### src/rtl/xgs_spi_pkg.sv
// Shared definitions for the XGS SPI responder.
//   spi_state_t : responder FSM states
//   ADDR_W_DEF / DATA_W_DEF / RD_WAIT_MAX_DEF : default widths and read wait
//   CMD_RNW_BIT : position of the read/not-write flag in the command word
package xgs_spi_pkg;

    localparam int ADDR_W_DEF      = 15;
    localparam int DATA_W_DEF      = 16;
    localparam int RD_WAIT_MAX_DEF = 4;
    localparam int CMD_RNW_BIT     = 0;

    typedef enum logic [2:0] {
        IDLE,
        CMD,
        WR_DATA,
        RD_FETCH,
        RD_DATA
    } spi_state_t;

endpackage

### src/rtl/xgs_spi_sync.sv
// Two-flop synchronizer for the three SPI pins plus an edge register for
// CSn and SCLK.
//   sys_clk             : system clock
//   csn_pin/sclk_pin/mosi_pin : raw asynchronous SPI pins
//   csn_rise/csn_fall   : one-cycle CSn edge pulses
//   sclk_rise/sclk_fall : one-cycle SCLK edge pulses
//   mosi                : synchronized MOSI level, aligned with sclk_rise
module xgs_spi_sync (
    input  logic sys_clk,
    input  logic csn_pin,
    input  logic sclk_pin,
    input  logic mosi_pin,
    output logic csn_rise,
    output logic csn_fall,
    output logic sclk_rise,
    output logic sclk_fall,
    output logic mosi
);

    logic [2:0] meta;
    logic [2:0] sync;
    logic [1:0] prev;

    // Deliberately not reset: a sys_reset in the middle of a frame must not
    // turn the still-low CSn into a fresh falling edge afterwards.
    always_ff @(posedge sys_clk) begin
        meta <= {mosi_pin, sclk_pin, csn_pin};
        sync <= meta;
        prev <= sync[1:0];
    end

    assign csn_rise  =  sync[0] & ~prev[0];
    assign csn_fall  = ~sync[0] &  prev[0];
    assign sclk_rise =  sync[1] & ~prev[1];
    assign sclk_fall = ~sync[1] &  prev[1];
    assign mosi      =  sync[2];

endmodule

### src/rtl/xgs_spi_responder.sv
// Sensor-side SPI (mode 0) responder: decodes {addr, rnw} command words and
// data words into single-cycle register-file write/read requests and shifts
// read data back on MISO.
// Build option: XGS_SPI_RESP_BURST_EN enables multi-word frames with address
// auto-increment (wrapping); without it only the first data word of a frame
// is acted upon and later SCLK edges are ignored.
// Ports:
//   sys_clk, sys_reset            : clock, synchronous active-high reset
//   spi_csn_i/sclk_i/mosi_i       : SPI pins (asynchronous)
//   spi_miso_o, spi_miso_oe_o     : MISO data and output enable
//   reg_addr_o, reg_wr_o, reg_wdata_o, reg_rd_o : register-file requests
//   reg_rdata_i, reg_rvalid_i     : register-file read return
//   spi_err_o                     : one-cycle protocol error pulse
//
// state    | meaning
// IDLE     | waiting for CSn fall
// CMD      | shifting in the {addr, rnw} command word
// WR_DATA  | shifting in write data words
// RD_FETCH | read requested, waiting for reg_rvalid_i or timeout
// RD_DATA  | shifting read data out on MISO
module xgs_spi_responder
    import xgs_spi_pkg::*;
#(
    parameter int ADDR_W      = ADDR_W_DEF,
    parameter int DATA_W      = DATA_W_DEF,
    parameter int RD_WAIT_MAX = RD_WAIT_MAX_DEF
) (
    input  logic              sys_clk,
    input  logic              sys_reset,
    input  logic              spi_csn_i,
    input  logic              spi_sclk_i,
    input  logic              spi_mosi_i,
    output logic              spi_miso_o,
    output logic              spi_miso_oe_o,
    output logic [ADDR_W-1:0] reg_addr_o,
    output logic              reg_wr_o,
    output logic [DATA_W-1:0] reg_wdata_o,
    output logic              reg_rd_o,
    input  logic [DATA_W-1:0] reg_rdata_i,
    input  logic              reg_rvalid_i,
    output logic              spi_err_o
);

    localparam int CMD_W = ADDR_W + 1;
    localparam int SH_W  = (CMD_W > DATA_W) ? CMD_W : DATA_W;
    localparam int CNT_W = $clog2(SH_W);
    localparam int TMR_W = $clog2(RD_WAIT_MAX + 1);
`ifdef XGS_SPI_RESP_BURST_EN
    localparam bit BURST = 1'b1;
`else
    localparam bit BURST = 1'b0;
`endif

    logic csn_rise, csn_fall, sclk_rise, sclk_fall, mosi;

    xgs_spi_sync u_sync (
        .sys_clk  (sys_clk),
        .csn_pin  (spi_csn_i),
        .sclk_pin (spi_sclk_i),
        .mosi_pin (spi_mosi_i),
        .csn_rise (csn_rise),
        .csn_fall (csn_fall),
        .sclk_rise(sclk_rise),
        .sclk_fall(sclk_fall),
        .mosi     (mosi)
    );

    spi_state_t        state;
    logic [CNT_W-1:0]  bit_cnt;
    logic [SH_W-2:0]   sh_in;
    logic [DATA_W-1:0] sh_out;
    logic [ADDR_W-1:0] addr;
    logic [TMR_W-1:0]  rd_tmr;
    logic              frame_done;   // single-word build: word handled, ignore the rest

    logic [SH_W-1:0]   sh_next;
    logic [ADDR_W-1:0] cmd_addr;
    logic [ADDR_W-1:0] addr_inc;
    logic              cmd_last;
    logic              data_last;

    assign sh_next   = {sh_in, mosi};
    assign cmd_addr  = sh_next[CMD_W-1 -: ADDR_W];
    assign addr_inc  = addr + ADDR_W'(1);
    assign cmd_last  = (bit_cnt == CNT_W'(CMD_W - 1));
    assign data_last = (bit_cnt == CNT_W'(DATA_W - 1));

    always_ff @(posedge sys_clk) begin
        if (sys_reset) begin
            state         <= IDLE;
            bit_cnt       <= '0;
            sh_in         <= '0;
            sh_out        <= '0;
            addr          <= '0;
            rd_tmr        <= '0;
            frame_done    <= 1'b0;
            spi_miso_o    <= 1'b0;
            spi_miso_oe_o <= 1'b0;
            reg_addr_o    <= '0;
            reg_wr_o      <= 1'b0;
            reg_wdata_o   <= '0;
            reg_rd_o      <= 1'b0;
            spi_err_o     <= 1'b0;
        end else begin
            reg_wr_o  <= 1'b0;
            reg_rd_o  <= 1'b0;
            spi_err_o <= 1'b0;
            if (csn_rise) begin
                // Ending on a word boundary is clean; mid-word is an abort.
                if (state != IDLE && bit_cnt != '0 && !frame_done)
                    spi_err_o <= 1'b1;
                state         <= IDLE;
                bit_cnt       <= '0;
                frame_done    <= 1'b0;
                spi_miso_o    <= 1'b0;
                spi_miso_oe_o <= 1'b0;
            end else begin
                case (state)
                    IDLE: begin
                        if (csn_fall) begin
                            state      <= CMD;
                            bit_cnt    <= '0;
                            frame_done <= 1'b0;
                        end
                    end
                    CMD: begin
                        if (sclk_rise) begin
                            sh_in <= sh_next[SH_W-2:0];
                            if (cmd_last) begin
                                bit_cnt <= '0;
                                addr    <= cmd_addr;
                                if (sh_next[CMD_RNW_BIT]) begin
                                    state      <= RD_FETCH;
                                    reg_rd_o   <= 1'b1;
                                    reg_addr_o <= cmd_addr;
                                    rd_tmr     <= TMR_W'(RD_WAIT_MAX);
                                end else begin
                                    state <= WR_DATA;
                                end
                            end else begin
                                bit_cnt <= bit_cnt + CNT_W'(1);
                            end
                        end
                    end
                    WR_DATA: begin
                        if (sclk_rise && !frame_done) begin
                            sh_in <= sh_next[SH_W-2:0];
                            if (data_last) begin
                                bit_cnt     <= '0;
                                reg_wr_o    <= 1'b1;
                                reg_addr_o  <= addr;
                                reg_wdata_o <= sh_next[DATA_W-1:0];
                                if (BURST) addr <= addr_inc;
                                else       frame_done <= 1'b1;
                            end else begin
                                bit_cnt <= bit_cnt + CNT_W'(1);
                            end
                        end
                    end
                    RD_FETCH: begin
                        if (reg_rvalid_i) begin
                            sh_out        <= reg_rdata_i;
                            state         <= RD_DATA;
                            spi_miso_oe_o <= 1'b1;
                        end else if (rd_tmr == '0) begin
                            sh_out        <= '0;
                            spi_err_o     <= 1'b1;
                            state         <= RD_DATA;
                            spi_miso_oe_o <= 1'b1;
                        end else begin
                            rd_tmr <= rd_tmr - TMR_W'(1);
                        end
                    end
                    RD_DATA: begin
                        if (!frame_done) begin
                            if (sclk_fall) begin
                                spi_miso_o <= sh_out[DATA_W-1];
                                sh_out     <= {sh_out[DATA_W-2:0], 1'b0};
                            end
                            if (sclk_rise) begin
                                if (data_last) begin
                                    bit_cnt <= '0;
                                    if (BURST) begin
                                        // Prefetch so the next MSB is ready at the following fall.
                                        addr       <= addr_inc;
                                        reg_addr_o <= addr_inc;
                                        reg_rd_o   <= 1'b1;
                                        rd_tmr     <= TMR_W'(RD_WAIT_MAX);
                                        state      <= RD_FETCH;
                                    end else begin
                                        frame_done    <= 1'b1;
                                        spi_miso_o    <= 1'b0;
                                        spi_miso_oe_o <= 1'b0;
                                    end
                                end else begin
                                    bit_cnt <= bit_cnt + CNT_W'(1);
                                end
                            end
                        end
                    end
                    default: state <= IDLE;
                endcase
            end
        end
    end

endmodule
### config.mk
export PLATFORM = ihp-sg13g2
export DESIGN_NAME = xgs_spi_responder
export DESIGN_NICKNAME = d
export VERILOG_FILES = /design/src/rtl/xgs_spi_pkg.sv /design/src/rtl/xgs_spi_sync.sv /design/src/rtl/xgs_spi_responder.sv
export SDC_FILE = /design/constraint.sdc
export NUM_CORES = 1
export LEC_CHECK = 0
export BUFFER_PORTS_ARGS = -buffer_cell sg13g2_buf_2
export CAP_MARGIN = 0
export CORE_MARGIN = 24
export CORE_UTILIZATION = 37
export CTS_BUF_LIST = sg13g2_buf_4 sg13g2_buf_8
export DETAILED_ROUTE_END_ITERATION = 8
export GPL_TIMING_DRIVEN = 0
export RECOVER_POWER = 50
export SETUP_SLACK_MARGIN = 0.2
export SYNTH_ARGS = -nofsm -noshare
export SYNTH_HDL_FRONTEND = slang
export SYNTH_HIERARCHICAL = 1
export SYNTH_SLANG_ARGS = --single-unit
export TNS_END_PERCENT = 1
### constraint.sdc
create_clock -name sys_clk -period 1.3 [get_ports sys_clk]
set_input_delay 0.13 -clock sys_clk [delete_from_list [all_inputs] [get_ports sys_clk]]
set_output_delay 0.13 -clock sys_clk [all_outputs]
set_load 0.01 [all_outputs]
==> impl_metrics.toml, run 1 <==
[timing]
rsz0062_at_grt = "true"
worst_clock_skew_ns = 0.004746
fin_setup_tns_ns = -2.779
hold_viol = 0
worstMarginPinSlew_ns = 0.3103
setup_slack_ns = -0.1041
finalMaxSlewViolations = 0
fmax_ghz = 0.7122
slew_headroom_pct = 87.63
fanout_violations = 1
period_needed_ns = 1.404
period_share_pct = 108.0
setup-violations-final = 43

[hold_path]
min_path_type = "input pin to flop"

[setup_path]
crit_required_ns = 1.40
arrival_ns = 1.51
crit_start = "u_sync/sync[1]"
critPathMaxFanout = 8
crit_path_end_kind = "flop"
crit-reg2reg-launch = "u_sync/sync[1]"
rrSetupSlack_ns = -0.10
worst_setup_path_start_kind = "flop"
critPathCapture = "reg_addr_o[0]"
rr_endpoint = "reg_addr_o[0]"
r2r_cells = 9
critPathKind = "flop to flop"

[floorplan]
ios = 58
start_util_pct = 38.32
die_h_um = 204.5
tap_cells = 0
dieArea_um2 = 41840
core_um2 = 23660
num_rows = 40
die_w_um = 204.5

[placement]
gp_congestion = 0.4851
dpl.hpwl_mm = 13.67
place_ws_ns = -0.5274
io_buffers = 56

[yosys]
syn_inst = 528
synth_seq_cells = 101
syn_area_um2 = 9067
ys_seq_area_share_pct = 54.57
synth.top_cell.area_share_pct = 54.57
ys.flop_type = "dfrbpq_1"
postSynthAreaPerCell_um2 = 17.17
synth.distinct_cells = 32
yosysWarnings = 4
synth_top_cell_by_area = "dfrbpq_1"
synthTopCellsByArea = "dfrbpq_1 (55%), nand2_1 (6.6%), mux2_1 (6.2%)"

[layout]
area_growth_pct = 34.16
antenna_cells = 0
ff_latch_area_um2 = 4955
final_net_count = 791
drive_gt1_share_pct = 21.72
nFillCells = 1339
multi_input_area_um2 = 3830

[global_routing]
grt_pass1_vias = 4436
gr-total-overflow = 0
antenna_found_initial = 0
grt_pass1_wl_mm = 28.73
grt_max_degree = 17
track_usage_pct = 5.923

[status]
violations = "max-fanout violations, negative setup slack"
status = "finished with violations"

[power_and_ir_drop]
cellLeakagePower_uw = 0.7938
vdd_drop_max_v = 0.009194
pwr_density_cell_nw_per_um2 = 509.7

[detailed_routing]
postRouteAntennaNets = 0
route.metal3.wl_mm = 8.219
vias = 4208
dr.pass1.iters = 4
drtIter0Drc = 146
viasPerCell = 5.409
wl_metal2_mm = 9.691
wl_per_cell_um = 23.79
route.detailed.drc = 0
wl_metal4_um = 596
wl_mm = 18.51

[run]
max-cap-violations = 0

[clock_tree]
cts_tree = "built"
clkSlewWorstSetupHoldPaths_ns = 0.03
cts.sinks = 101
cts_made_buffers = 17
clockBufferDepth = 2
h-tree-depth = 4
insertion_delay_ns = 0.23
clockRootBuffer = "buf_8"
==> cell families (layout without fill, tap and decap cells) <==
group                  Yosys count  in the layout  synth area share (%)
AND/OR/NAND/NOR                256            256                 24.69
flip-flops                     101            101                 54.57
AO/OA/AOI/OAI                   82             82                 8.605
buffers and inverters           55            206                 5.603
multiplexers                    31             31                 6.204
other                            2            101                0.1601
XOR/XNOR                         1              1                0.1601
==> layout make-up <==
class,count,share of cell area (%)
plain buffers,45,5.072
multi-input cells,370,31.49
repair buffers,123,12.43
inverters,10,0.4624
flip-flops and latches,101,40.74
clock buffers,17,3.297
clock inverters,11,0.4922
tie cells,101,6.026
==> layout by cell type, fill, tap and decap left out, types with 7 or more instances in the layout <==
cell type | synthesis | layout
o21ai_1 | 17 | 17
nand2b_1 | 19 | 18
nand3_1 | 36 | 36
nand2_2 | 0 | 20
buf_1 | 24 | 74
buf_2 | 13 | 48
buf_8 | 5 | 43
nor2_1 | 29 | 26
dfrbpq_1 | 101 | 97
nand2_1 | 83 | 63
buf_16 | 0 | 8
buf_4 | 3 | 9
nor3_1 | 24 | 19
nor3_2 | 2 | 7
mux2_1 | 31 | 31
nor2b_1 | 22 | 19
tiehi | 2 | 101
inv_1 | 10 | 20
a21oi_2 | 1 | 19
and3_1 | 15 | 15
a21oi_1 | 57 | 39
==> cell usage after synthesis (6+ instances only) <==
library cell / instances
dfrbpq_1: 101
nand2_1: 83
a21oi_1: 57
nand3_1: 36
mux2_1: 31
nor2_1: 29
buf_1: 24
nor3_1: 24
nor2b_1: 22
nand2b_1: 19
o21ai_1: 17
and3_1: 15
buf_2: 13
inv_1: 10
nand4_1: 6
==> metal layers <==
metal,track usage [%],up-vias,share of wire (%)
Metal2,14.65,1883,52
Metal5,0,-,0
Metal4,0.04209,0,3.2
Metal1,-,2259,-
Metal3,9.547,66,44
==> critical path, cell delays in order, from the launching register on <==
cell and delay [ns]:
dfrbpq_2 0.19, nor2b_2 0.14, nor2b_2 0.17, nand3_1 0.11
a221oi_1 0.20, buf_2 0.16, buf_8 0.09, buf_16 0.07
nand2b_1 0.07, a21oi_2 0.05
==> state kept, by name (all words and copies together), names as in the netlist, 2 cells and up <==
register	count
reg_wdata_o	16
sh_out	16
addr	15
cmd_addr	15
reg_addr_o	15
bit_cnt	4
rd_tmr	3
state	3
u_sync/meta	3
u_sync/sync	3
u_sync/prev	2
==> repair_timing <==
action / in CTS / in global routing
setup endpoints to repair: 93 / 92
hold buffers: 3 / 0
resized for setup: 101 / 48
pin swaps: 46 / 22
hold endpoints to repair: 3 / 0
setup buffers: 24 / 6
==> stage by stage <==
stage | hold slack, ns | util, % | instance area (um2) | total power (uW) | cells
5_1_grt | 0.07968 | 51.41 | 12160 | 6367 | 778
3_5_place_dp | 0.1853 | 44.65 | 10570 | 4436 | 717
4_1_cts | 0.07295 | 49.96 | 11820 | 6223 | 772
3_3_place_gp | 0.1845 | 43.61 | 10320 | 4421 | 683
6_report | 0.08153 | 51.41 | 12160 | 6200 | 778
2_1_floorplan | 0.1622 | - | 9810 | 4371 | 627
==> where the power goes <==
part / internal, uW / total, uW / switching (uW)
sequential: 4210 / 4220 / 5.96
clock: 979 / 1750 / 774
combinational: 93.4 / 230 / 137
==> worst min path at each step <==
stage / start / end / depth (start not counted)
6_report: reg_rdata_i[0] / sh_out[0] / 3
5_1_grt: reg_rdata_i[0] / sh_out[0] / 3
4_1_cts: reg_rdata_i[0] / sh_out[0] / 3
3_5_place_dp: u_sync/meta[1] / u_sync/sync[1] / 0
3_3_place_gp: u_sync/meta[0] / u_sync/sync[0] / 0
2_1_floorplan: spi_csn_i / u_sync/meta[0] / 0
No activity file was read; power rests on OpenSTA's default activity.
==> inputs of run 2 (changes only) <==
CELL_PAD_IN_SITES_DETAIL_PLACEMENT = 2   (was unset)
CELL_PAD_IN_SITES_GLOBAL_PLACEMENT = 2   (was unset)
PLACE_DENSITY_LB_ADDON = 0.1   (was unset)
==> run 2 against run 1 <==
  * The run still ends with max-fanout violations, negative setup slack unresolved
  * Combinational power up 6%
  * Utilization down 0.11 points
  * Non-clock buffer count up 8
  * Setup slack worse by 0.021 ns
  * Sequential share of layout area up 0.070 points
  * Cell count up 1.0%
  * Sequential power about the same
  * Power up 1.0%
  * Critical path depth up 3
  * Count of clock-buffer cells in the layout unchanged
  * Final area down 0.21%
  * Sequential cell count unchanged
  * Highest routed layer unchanged
==> impl_metrics.toml, run 2 (synthesized netlist as in run 1, its figures left out) <==
[status]
status = "finished with violations"
violations = "max-fanout violations, negative setup slack"

[power_and_ir_drop]
p_sw_uw = 981.5
p_total_uw = 6263
clkPwrFrac_pct = 28.8
p_sw_share_pct = 15.67
p_seq_share_pct = 67.3
pwr_density_cell_nw_per_um2 = 516.0
vdd_drop_max_v = 0.01726
comb_power_share_pct = 3.9
p_int_uw = 5281
cellLeakagePower_uw = 0.7761

[clock_tree]
cts_made_buffers = 17
insertion_delay_ns = 0.24
clkSlewWorstSetupHoldPaths_ns = 0.04
h-tree-depth = 4
cts.sinks = 101
cts_tree = "built"
clockBufferDepth = 2
clockRootBuffer = "buf_8"

[setup_path]
crit_path_end_kind = "flop"
crit_required_ns = 1.41
arrival_ns = 1.54
worst_setup_path_start_kind = "flop"
critPathMaxFanout = 4
critPathKind = "flop to flop"

[detailed_routing]
wl_per_cell_um = 29.64
vias = 4317
dr.pass1.iters = 4
route.detailed.drc = 0
drtIter0Drc = 196
postRouteAntennaNets = 0
wl_mm = 23.29
viasPerCell = 5.492

[timing]
setup-violations-final = 73
worst_clock_skew_ns = 0.006311
hold_viol = 0
worstMarginPinSlew_ns = 0.3281
finalMaxSlewViolations = 0
fmax_ghz = 0.7019
period_needed_ns = 1.425
period_share_pct = 109.6
setup_slack_ns = -0.1247
slew_headroom_pct = 86.91
fanout_violations = 1
rsz0062_at_grt = "true"

[layout]
final_cells = 786
drive_gt1_share_pct = 19.59
final_net_count = 799
antenna_cells = 0
area_growth_pct = 33.88
layout_common_cells = "tiehi (101), dfrbpq_1 (98), buf_1 (75)"
reg_top3 = "reg_wdata_o x16, sh_out x16"
final_common_cell = "tiehi"
nFillCells = 1486

[floorplan]
ios = 58
die_w_um = 204.5
tap_cells = 0
dieArea_um2 = 41840
start_util_pct = 38.32
core_um2 = 23660
num_rows = 40
die_h_um = 204.5

[global_routing]
track_usage_pct = 7.373
grt_max_degree = 17
antenna_found_initial = 0
grt_pass1_vias = 4792
grt_pass1_wl_mm = 34.56
gr-total-overflow = 0

[placement]
gp_congestion = 0.4835
dpl.hpwl_mm = 16.52
placed_cells = 717
io_buffers = 56

[run]
max-cap-violations = 0

[hold_path]
min_path_type = "input pin to flop"
-- run 2: cell types whose count changed in the layout (fill, tap and decap cells not counted), moves of 4 or more --
cell,before,now
nor3_1,19,15
nand2_1,63,74
buf_2,48,57
a21oi_2,19,7
nor3_2,7,11
nand2_2,20,9
a21oi_1,39,51
-- run 2: metrics by stage --
| stage | setup slack, ns | hold WS [ns] | setup TNS (ns) | utilization [%] | instance area [um2] |
|---|---|---|---|---|---|
| after floorplan | 0.1737 | 0.1622 | 0 | - | 9810 |
| after global placement | -0.1134 | 0.1860 | -2.797 | 43.61 | 10320 |
| after detailed placement | -0.5395 | 0.1856 | -27.95 | 44.65 | 10570 |
| after CTS | -0.05155 | 0.06955 | -1.017 | 49.88 | 11800 |
| after global routing | -0.2218 | 0.08060 | -10.31 | 51.30 | 12140 |
| final | -0.1247 | 0.1034 | -4.696 | 51.30 | 12140 |
-- run 2: final cells by class --
type                    instances  area (um2)  area share (%)
plain buffers                  45       629.6           5.187
clock buffers                  17       401.0           3.303
clock inverters                11       59.88          0.4933
inverters                      10       54.43          0.4484
multi-input cells             370        3749           30.88
flip-flops and latches        101        4953           40.81
tie cells                     101       733.0           6.039
repair buffers                131        1559           12.84
-- run 2: layer usage --
metal	routed length [um]	vias to the layer above	global-route usage, %
Metal4	549	0	0.1368
Metal3	9672	48	11.14
Metal1	-	2289	-
Metal5	0	-	0
Metal2	13070	1980	19.10
-- run 2: critical path: stages (launching register included) --
cell and delay [ns]:
dfrbpq_1 0.19, buf_8 0.07, nand4_1 0.13, buf_2 0.14, nand2b_2 0.13, buf_2 0.10
buf_1 0.07, buf_1 0.07, buf_1 0.08, buf_1 0.07, buf_2 0.08, o21ai_1 0.10
a21oi_1 0.09
-- run 2: power groups by stage --
stage	combinational, uW	clock, uW	sequential, uW
finish	244	1800	4220
global route	269	1970	4210
CTS	226	1830	4210
detailed placement	190	0	4260
global placement	173	0	4260
floorplan	117	0	4250
-- run 2: worst paths after layout --
kind | startpoint | to | slack (ns) | cells after the start
min reg2reg | u_sync/meta[1] | u_sync/sync[1] | 0.20 | 0
max reg2reg | bit_cnt[0] | spi_miso_oe_o | -0.12 | 12
min | reg_rdata_i[0] | sh_out[0] | 0.10 | 3
max | bit_cnt[0] | spi_miso_oe_o | -0.12 | 12
-- run 2: repair_timing --
| action | 4_1_cts | 5_1_grt |
|---|---|---|
| hold buffers | 3 | 0 |
| pin swaps | 29 | 22 |
| cloned | 0 | 0 |
| setup buffers | 29 | 9 |
| resized for setup | 88 | 42 |
| endpoints found under the setup margin | 93 | 92 |
| hold endpoints to repair | 3 | 0 |
==> inputs of run 3 (changes only) <==
ABC_AREA = 1   (was unset)
CAP_MARGIN = 20   (was 0)
==> run 3 against run 2 <==
  * The run ends with max-fanout violations unresolved
  * Sequential share of layout area shrank 0.86 points
  * Utilization shrank 0.51 points
  * Synthesized cell count grew 13%
  * Largest cell class unchanged
==> impl_metrics.toml, run 3 <==
[setup_path]
critPathKind = "flop to flop"
critPathMaxFanout = 8
arrival_ns = 1.40
crit_required_ns = 1.41
path_cells = "buf_8 -> nor3_2 -> buf_2 -> a22oi_1 -> buf_2 -> nand2_2 -> inv_4 -> buf_8 -> buf_4 -> nor2_1 -> nor3_2"
rrSetupSlack_ns = 0.006
slowest_delay_ns = 0.18
cp_slowest_cell = "dfrbpq_1"
crit_path_end_kind = "flop"
worst_setup_path_start_kind = "flop"

[clock_tree]
insertion_delay_ns = 0.24
cts.sinks = 101
clkSlewWorstSetupHoldPaths_ns = 0.03
clockRootBuffer = "buf_8"
h-tree-depth = 4
cts_tree = "built"
clockBufferDepth = 2
cts_made_buffers = 17

[yosys]
synth_seq_cells = 101
yosysWarnings = 4
synth.top_cell.area_share_pct = 53.53
postSynthAreaPerCell_um2 = 15.51
ys.flop_type = "dfrbpq_1"
yosysMostFrequentCell = "dfrbpq_1"
syn_area_um2 = 9244
synthTopCellsByArea = "dfrbpq_1 (54%), nor2_1 (7.2%), a21oi_1 (5.7%)"
syn_inst = 596
synthTopCellsByCount = "dfrbpq_1 (101), nor2_1 (92), nand2_1 (63)"
synth.distinct_cells = 26
synth_top_cell_by_area = "dfrbpq_1"
ys_seq_area_share_pct = 53.53

[floorplan]
dieArea_um2 = 42460
start_util_pct = 37.77
ios = 58
die_w_um = 206.1
core_um2 = 24470
num_rows = 41
die_h_um = 206.1
tap_cells = 0

[timing]
worstMarginPinSlew_ns = 0.3171
period_share_pct = 99.53
period_needed_ns = 1.294
fanout_violations = 1
rsz0062_at_grt = "true"
fin_hold_ws_ns = 0.08198
setup-violations-final = 0
finalMaxSlewViolations = 0
slew_headroom_pct = 87.35
fmax_ghz = 0.7729
worst_clock_skew_ns = 0.006050
hold_viol = 0

[layout]
final_net_count = 870
ff_latch_area_um2 = 4966
multi_input_area_um2 = 3765
nFillCells = 1590
layout_common_cells = "tiehi (101), dfrbpq_1 (91), nor2_1 (77)"
area_growth_pct = 34.49
drive_gt1_share_pct = 27.30
final_common_cell = "tiehi"
reg_top3 = "reg_wdata_o x16, sh_out x16"
antenna_cells = 0
final_util_pct = 50.80

[detailed_routing]
wl_metal2_mm = 13.58
top_layer = "Metal4"
route.detailed.drc = 0
wl_metal4_um = 349
wl_mm = 22.80
wl_per_cell_um = 26.61
postRouteAntennaNets = 0
vias = 4473
route.metal3.wl_mm = 8.877
viasPerCell = 5.219
drtIter0Drc = 139
dr.pass1.iters = 4

[power_and_ir_drop]
p_int_uw = 5501
p_sw_uw = 1142
cellLeakagePower_uw = 0.8066
p_seq_share_pct = 65.3
pwr_density_cell_nw_per_um2 = 534.4
clkPwrFrac_pct = 27.2
vdd_drop_max_v = 0.006993
comb_power_share_pct = 7.5
p_sw_share_pct = 17.19

[hold_path]
min_path_type = "input pin to flop"

[global_routing]
grt_pass1_wl_mm = 34.64
gr-total-overflow = 0
grt_max_degree = 17
antenna_found_initial = 0
grt_pass1_vias = 5003
track_usage_pct = 7.229

[placement]
gp_congestion = 0.4961
dpl.hpwl_mm = 16.53
io_buffers = 56

[status]
violations = "max-fanout violations"
status = "finished with violations"

[run]
max-cap-violations = 0
## run 3: changes by cell type after synthesis, moves of 9 or more
cell / change
nor2_1: +63
nand2_1: -20
nand3_1: -9
nor2b_2: +11
and3_1: -14
o21ai_1: +19
inv_1: +37
mux2_1: -31
nand2b_2: +9
a22oi_1: +17
## run 3: cells by family after synthesis
family | count (synthesis) | synth area share, %
buffers and inverters | 92 | 8.224
other | 2 | 0.1570
and+or+nand+nor | 289 | 26.75
DFF | 101 | 53.53
AOI/OAI and AO/OA | 112 | 11.34
## run 3: layout make-up
type	instances	share of cell area, %
Sequential cell	101	39.94
Timing Repair Buffer	134	12.58
Multi-Input combinational cell	401	30.28
Inverter	55	2.729
Clock inverter	11	0.4816
Tie cell	101	5.896
Clock buffer	17	3.225
Buffer	37	4.860
## run 3: per-layer routing
| layer | track usage [%] | up-vias |
|---|---|---|
| Metal1 | - | 2421 |
| Metal2 | 19.00 | 2014 |
| Metal3 | 10.70 | 38 |
| Metal4 | 0.1461 | 0 |
| Metal5 | 0 | - |
## run 3: metrics by stage
| stage | total power [uW] | instances | setup TNS, ns | area, um2 | setup WS [ns] |
|---|---|---|---|---|---|
| after floorplan | 4624 | 695 | 0 | 9963 | 0.1230 |
| after global placement | 4737 | 751 | -5.047 | 10470 | -0.2186 |
| after detailed placement | 4766 | 781 | -22.60 | 10690 | -0.4882 |
| after CTS | 6631 | 847 | 0 | 11840 | 0.01032 |
| after global routing | 6855 | 857 | -1.604 | 12430 | -0.06594 |
| final | 6643 | 857 | 0 | 12430 | 0.006175 |
## run 3: worst paths after layout
| path | from | endpoint | depth (start not counted) |
|---|---|---|---|
| setup / recovery | state[2] | cmd_addr[6] | 11 |
| hold / removal | reg_rdata_i[0] | sh_out[0] | 3 |
| setup reg to reg | state[2] | cmd_addr[6] | 11 |
| hold reg to reg | u_sync/meta[2] | u_sync/sync[2] | 0 |
## run 3: power groups by stage
stage          clock (uW)  combinational [uW]  sequential [uW]
2_1_floorplan           0                 260             4360
3_3_place_gp            0                 363             4370
3_5_place_dp            0                 390             4380
4_1_cts              1850                 450             4330
5_1_grt              1960                 555             4340
6_report             1800                 500             4340
## run 3: worst max-delay path, delay by kind of cell (launching register included)
family | cells | cell delay (ns)
AO/OA/AOI/OAI | 1 | 0.08
buffers and inverters | 6 | 0.53
flip-flops | 1 | 0.18
AND/OR/NAND/NOR | 4 | 0.37
## run 3: timing repair
item	in CTS	in global routing
endpoints found under the hold margin	3	0
setup buffers	35	10
gates resized for setup	75	80
pin swaps	19	37
endpoints found under the setup margin	91	91
hold buffers	3	0
